$ cat src/rtl/vga_timing_ctrl.sv
// vga_timing_ctrl
//   Pixel-timing sequencer for the VGA datapath. It divides clk by CLK_DIV to
//   make a one-cycle pixel strobe, runs the horizontal and vertical counters on
//   that strobe, and decodes hsync, vsync and vidon from the registered
//   counters. The defaults give 640x480 @ 60 Hz (800x521 total) from 100 MHz.
//
//   Optional feature: define VGA_FRAME_CNT_EN to build the 8-bit
//   completed-frame counter. When it is not defined, frame_cnt is tied to 0.
//
// Ports
//   clk          in   system clock
//   rst_n        in   synchronous reset, active low (overrides en)
//   en           in   run enable; low freezes the divider and all counters
//   hc, vc       out  horizontal / vertical counters (11 bit)
//   hsync, vsync out  active-low sync pulses
//   vidon        out  high inside the visible window
//   pix_en       out  one-clock pixel strobe
//   line_end     out  strobe on the pixel edge that wraps hc
//   frame_start  out  strobe on the pixel edge that wraps both hc and vc
//   frame_cnt    out  completed-frame counter, modulo 256
module vga_timing_ctrl #(
    parameter int CLK_DIV = 4,
    parameter int HPIXELS = 800,
    parameter int VLINES  = 521,
    parameter int HSP     = 96,
    parameter int HBP     = 144,
    parameter int HFP     = 784,
    parameter int VSP     = 2,
    parameter int VBP     = 31,
    parameter int VFP     = 511
) (
    input  logic        clk,
    input  logic        rst_n,
    input  logic        en,
    output logic [10:0] hc,
    output logic [10:0] vc,
    output logic        hsync,
    output logic        vsync,
    output logic        vidon,
    output logic        pix_en,
    output logic        line_end,
    output logic        frame_start,
    output logic [7:0]  frame_cnt
);

    if (CLK_DIV < 1 || HPIXELS > 2047 || VLINES > 2047 || HPIXELS < 1 || VLINES < 1) begin : g_bad_params
        $error("vga_timing_ctrl: CLK_DIV must be >= 1 and HPIXELS/VLINES in 1..2047");
    end

    localparam int DIV_W = (CLK_DIV > 1) ? $clog2(CLK_DIV) : 1;

    localparam logic [DIV_W-1:0] DIV_LAST = DIV_W'(CLK_DIV - 1);
    localparam logic [10:0]      H_LAST   = 11'(HPIXELS - 1);
    localparam logic [10:0]      V_LAST   = 11'(VLINES - 1);

    logic [DIV_W-1:0] div_q, div_d;
    logic [10:0]      hc_q, hc_d;
    logic [10:0]      vc_q, vc_d;
    logic             h_wrap, v_wrap;

    assign h_wrap = (hc_q == H_LAST);
    assign v_wrap = (vc_q == V_LAST);

    always_comb begin
        div_d       = div_q;
        hc_d        = hc_q;
        vc_d        = vc_q;
        // Gate with rst_n so the strobes read 0 during reset even when CLK_DIV = 1.
        pix_en      = rst_n & en & (div_q == DIV_LAST);
        line_end    = pix_en & h_wrap;
        frame_start = pix_en & h_wrap & v_wrap;

        if (en) begin
            div_d = (div_q == DIV_LAST) ? '0 : div_q + 1'b1;
        end

        if (pix_en) begin
            if (h_wrap) begin
                hc_d = '0;
                vc_d = v_wrap ? '0 : vc_q + 1'b1;
            end else begin
                hc_d = hc_q + 1'b1;
            end
        end
    end

    always_ff @(posedge clk) begin
        if (!rst_n) begin
            div_q <= '0;
            hc_q  <= '0;
            vc_q  <= '0;
        end else begin
            div_q <= div_d;
            hc_q  <= hc_d;
            vc_q  <= vc_d;
        end
    end

`ifdef VGA_FRAME_CNT_EN
    logic [7:0] frame_cnt_q, frame_cnt_d;

    always_comb begin
        frame_cnt_d = frame_cnt_q;
        if (frame_start) begin
            frame_cnt_d = frame_cnt_q + 8'd1;
        end
    end

    always_ff @(posedge clk) begin
        if (!rst_n) begin
            frame_cnt_q <= '0;
        end else begin
            frame_cnt_q <= frame_cnt_d;
        end
    end

    assign frame_cnt = frame_cnt_q;
`else
    assign frame_cnt = 8'd0;
`endif

    // Decoded straight from the registered counters: no added latency, and
    // the values are constant for the whole pixel period.
    assign hc    = hc_q;
    assign vc    = vc_q;
    assign hsync = (hc_q >= 11'(HSP));
    assign vsync = (vc_q >= 11'(VSP));
    assign vidon = (hc_q >= 11'(HBP)) & (hc_q < 11'(HFP)) &
                   (vc_q >= 11'(VBP)) & (vc_q < 11'(VFP));

endmodule

$ cat config.mk
export PLATFORM = ihp-sg13g2
export DESIGN_NAME = vga_timing_ctrl
export DESIGN_NICKNAME = d
export VERILOG_FILES = /design/src/rtl/vga_timing_ctrl.sv
export SDC_FILE = /design/constraint.sdc
export NUM_CORES = 1
export LEC_CHECK = 0
export BUFFER_PORTS_ARGS = -buffer_cell sg13g2_buf_2
export CORE_MARGIN = 20
export CORE_UTILIZATION = 45
export CTS_CLUSTER_SIZE = 8
export DETAILED_ROUTE_END_ITERATION = 12
export PLACE_DENSITY_LB_ADDON = 0.08
export SYNTH_ARGS = -nofsm -noshare
export SYNTH_HDL_FRONTEND = slang
export SYNTH_SLANG_ARGS = --single-unit
$ cat constraint.sdc
create_clock -name clk -period 1.1 [get_ports clk]
set_clock_uncertainty 0.05 [all_clocks]
set_input_delay 0 -clock clk [delete_from_list [all_inputs] [get_ports clk]]
set_output_delay 0 -clock clk [all_outputs]
set_load 0.05 [all_outputs]
==> impl_metrics.tcl <==
set metrics [dict create \
    grt_pass1_vias 1440 \
    critical_path.cell_chain "buf_1 > nor3_1 > nand4_1 > buf_1 > nor2_2 > buf_8" \
    via_count 1419 \
    finalHoldViolCount 0 \
    gp_congestion 0.537 \
    p_sw_share_pct 17.3 \
    cts_tree "done" \
    ant_nets 0 \
    place_inst 246 \
    synth_comb_area_leader "simple AND/OR/NAND/NOR gates" \
    postRouteWirelength_um 5690 \
    yosysWarningCount 1 \
    syn-cell-area_sq_mm 0.00256 \
    slew_headroom_pct 92.6 \
    area_growth_pct 40.2 \
    layout_setup_ws_ns -0.0352 \
    crit_top_cell "buf_1" \
    drv_fanout 0 \
    portBuffers 30 \
    critPathArrivalTime_ns 1.09 \
    crit_family "simple AND/OR/NAND/NOR gates" \
    use_metal2_pct 15.1 \
    yosys-mux-area-fraction_pct 2.83 \
    syn_area_per_cell_sq_um 15.7 \
    core-area_sq_mm 0.00538 \
    die_w_um 115 \
    setup_viol 7 \
    synthXorXnorAreaFrac_pct 6.23 \
    power.share.sequential_pct 70.4 \
    period_share_pct 103 \
    nets 269 \
    cpMaxStageDelayCell "dfrbpq_2" \
    hp-class "primary input to flop" \
    die_h_um 115 \
    tapCellCount 0 \
    fin_cells 266 \
    grt_max_degree 9 \
    cp.required_ns 1.05 \
    status "complete, but fails checks" \
    clock.fmax_ghz 0.881 \
    p_sw_mw 0.295 \
    maxCapViolations 0 \
    critical_path_class "flop to primary output" \
    postLayoutCoreUtil_pct 66.8 \
    synth_compound_area_share_pct 6.44 \
    antenna_found_initial 0 \
    grt-busiest-layer "Metal2" \
    fin_area_sq_mm 0.00359 \
    insertion_delay_ns 0.20 \
    root_buffer "buf_4" \
    avgViaCountPerCell 5.33 \
    rsz0062_at_grt "yes" \
    rows 19 \
    drv_slew 0 \
    cp-end-kind "primary output" \
    ir_drop_mv 4.36 \
    crit_start "vc[1]" \
    synthDistinctLibCells 29 \
    fin_crit_ns 1.14 \
    metal4_usage_pct 0 \
    overflow 0 \
    leakage_nw 128 \
    violations "negative setup slack" \
    tightest_slew_ns 0.186 \
    power-per-cell-area_mw_per_mm2 474 \
    routedWlPerCell_um 21.4 \
    clock_sinks 24 \
    dpl.hpwl_um 4250 \
    ios 39 \
    path_buf_inv 3 \
    ctsHtreeMaxLevel 2 \
    power.internal_mw 1.41 \
    numCtsBuffers 5 \
    synth_cells 163 \
    cp_max_fo 3 \
    drt-initial-drc-count 77 \
    drt_pass1_iterations 4 \
    grtUsagemetal3_pct 9.45 \
    grt_pass1_wl_um 8990 \
    drc_errors 0 \
    layout_commonest_cell "buf_1" \
    grt_use_total_pct 5.97 \
    drive_gt1_share_pct 26.7 \
    worstSetupStartpointType "flop" \
    start_util_pct 47.7 \
    clk_pin_slew_ns 0.05 \
    r2r_start "hc[1]" \
    slowest_delay_ns 0.20 \
    clkPwrFrac_pct 23.0 \
    ys_seq_area_share_pct 45.9 \
    n_fill_cell 296 \
    mostFrequentLayoutCells "42 x buf_1, 31 x buf_2, 24 x tiehi" \
    clock_path_buffers 2 \
    regArea_sq_mm 0.00120 \
    power_frac_comb_pct 6.6 \
    yosys.area_share.simple_pct 31.6 \
    dpl_cell_area_sq_mm 0.00325 \
    synth_seq_cells 24 \
    antenna_cells 0 \
    hold_start "en" \
    die_area_sq_mm 0.0133 \
    multi_input_area_sq_mm 0.00127 \
]
[layout make-up]
class	count	share of cell area, %
Tie cell	32	6.46
Timing Repair Buffer	80	21.1
Clock buffer	7	2.42
Multi-Input combinational cell	116	35.4
Inverter	7	1.21
Sequential cell	24	33.4
[final timing paths]
check / slack [ns] / cells past startpoint / end
worst min-delay path: 0.02 / 4 / hc[0]
worst min register to register: 0.33 / 2 / vc[3]
worst max-delay path: -0.04 / 6 / frame_start
worst max register to register: -0.03 / 6 / vc[8]
[cells by family (layout without fill, tap and decap cells)]
family	count (synthesis)	in the layout
buffers and inverters	21	94
AO/OA/AOI/OAI	18	18
flip-flops	24	24
other	2	32
XOR/XNOR	11	11
multiplexers	4	4
AND/OR/NAND/NOR	83	83
[per-layer routing]
metal	wire [um]	share of wire [%]	up-vias
Metal1	-	-	759
Metal2	3010	53	612
Metal3	2470	43	48
Metal4	210	3.7	0
Metal5	0	0	-
[flip-flops by register name, indices dropped and copies added (netlist names)]
name / flops
hc: 11
vc: 11
div_q: 2
[worst register-to-register path, stage delays in order (launching register included)]
cell and delay (ns):
dfrbpq_2 0.19, and4_1 0.18, nand4_1 0.12, buf_4 0.13, buf_8 0.09, nor3_2 0.08
mux2_1 0.17
[cell usage after synthesis, drive strengths merged]
| cell | n | area [sq um] |
|---|---|---|
| dfrbpq | 24 | 1180 |
| nor2 | 17 | 123 |
| buf | 14 | 129 |
| nand3 | 13 | 118 |
| a21oi | 10 | 90.7 |
| or3 | 9 | 114 |
| nand2 | 8 | 58.1 |
| xor2 | 8 | 116 |
| inv | 7 | 38.1 |
| nand4 | 7 | 76.2 |
| o21ai | 7 | 63.5 |
| and2 | 6 | 54.4 |
| nor3 | 6 | 68.9 |
| and3 | 5 | 63.5 |
| mux2 | 4 | 72.6 |
| nor4 | 4 | 43.5 |
| and4 | 3 | 43.5 |
| xnor2 | 3 | 43.5 |
| nand2b | 2 | 18.1 |
| nor2b | 2 | 18.1 |
| a22oi | 1 | 10.8 |
| or2 | 1 | 9.07 |
| tiehi | 1 | 7.26 |
| tielo | 1 | 7.26 |
[power by group through the flow]
stage	clock [mW]	sequential, mW	combinational, mW
2_1_floorplan	0	1.22	0.0752
3_3_place_gp	0	1.21	0.104
3_5_place_dp	0	1.21	0.106
4_1_cts	0.400	1.20	0.109
5_1_grt	0.435	1.20	0.121
6_report	0.392	1.20	0.112
[stage by stage]
step           total power [mW]  setup TNS, ns  setup slack [ns]  hold slack, ns
2_1_floorplan              1.30         -0.612            -0.112          0.0718
3_3_place_gp               1.32         -0.119           -0.0452           0.162
3_5_place_dp               1.32         -0.354           -0.0825           0.169
4_1_cts                    1.71         -0.168           -0.0341         0.00742
5_1_grt                    1.75          -1.27            -0.110          0.0355
6_report                   1.70         -0.150           -0.0352          0.0179
[what timing repair did]
action | in CTS | in global routing
hold buffers | 1 | 0
resized for setup | 16 | 7
pin swaps | 11 | 10
setup buffers | 8 | 5
hold endpoints to repair | 1 | 0
cloned | 0 | 0
setup endpoints to repair | 13 | 20
No activity file was read; power rests on OpenSTA's default activity.
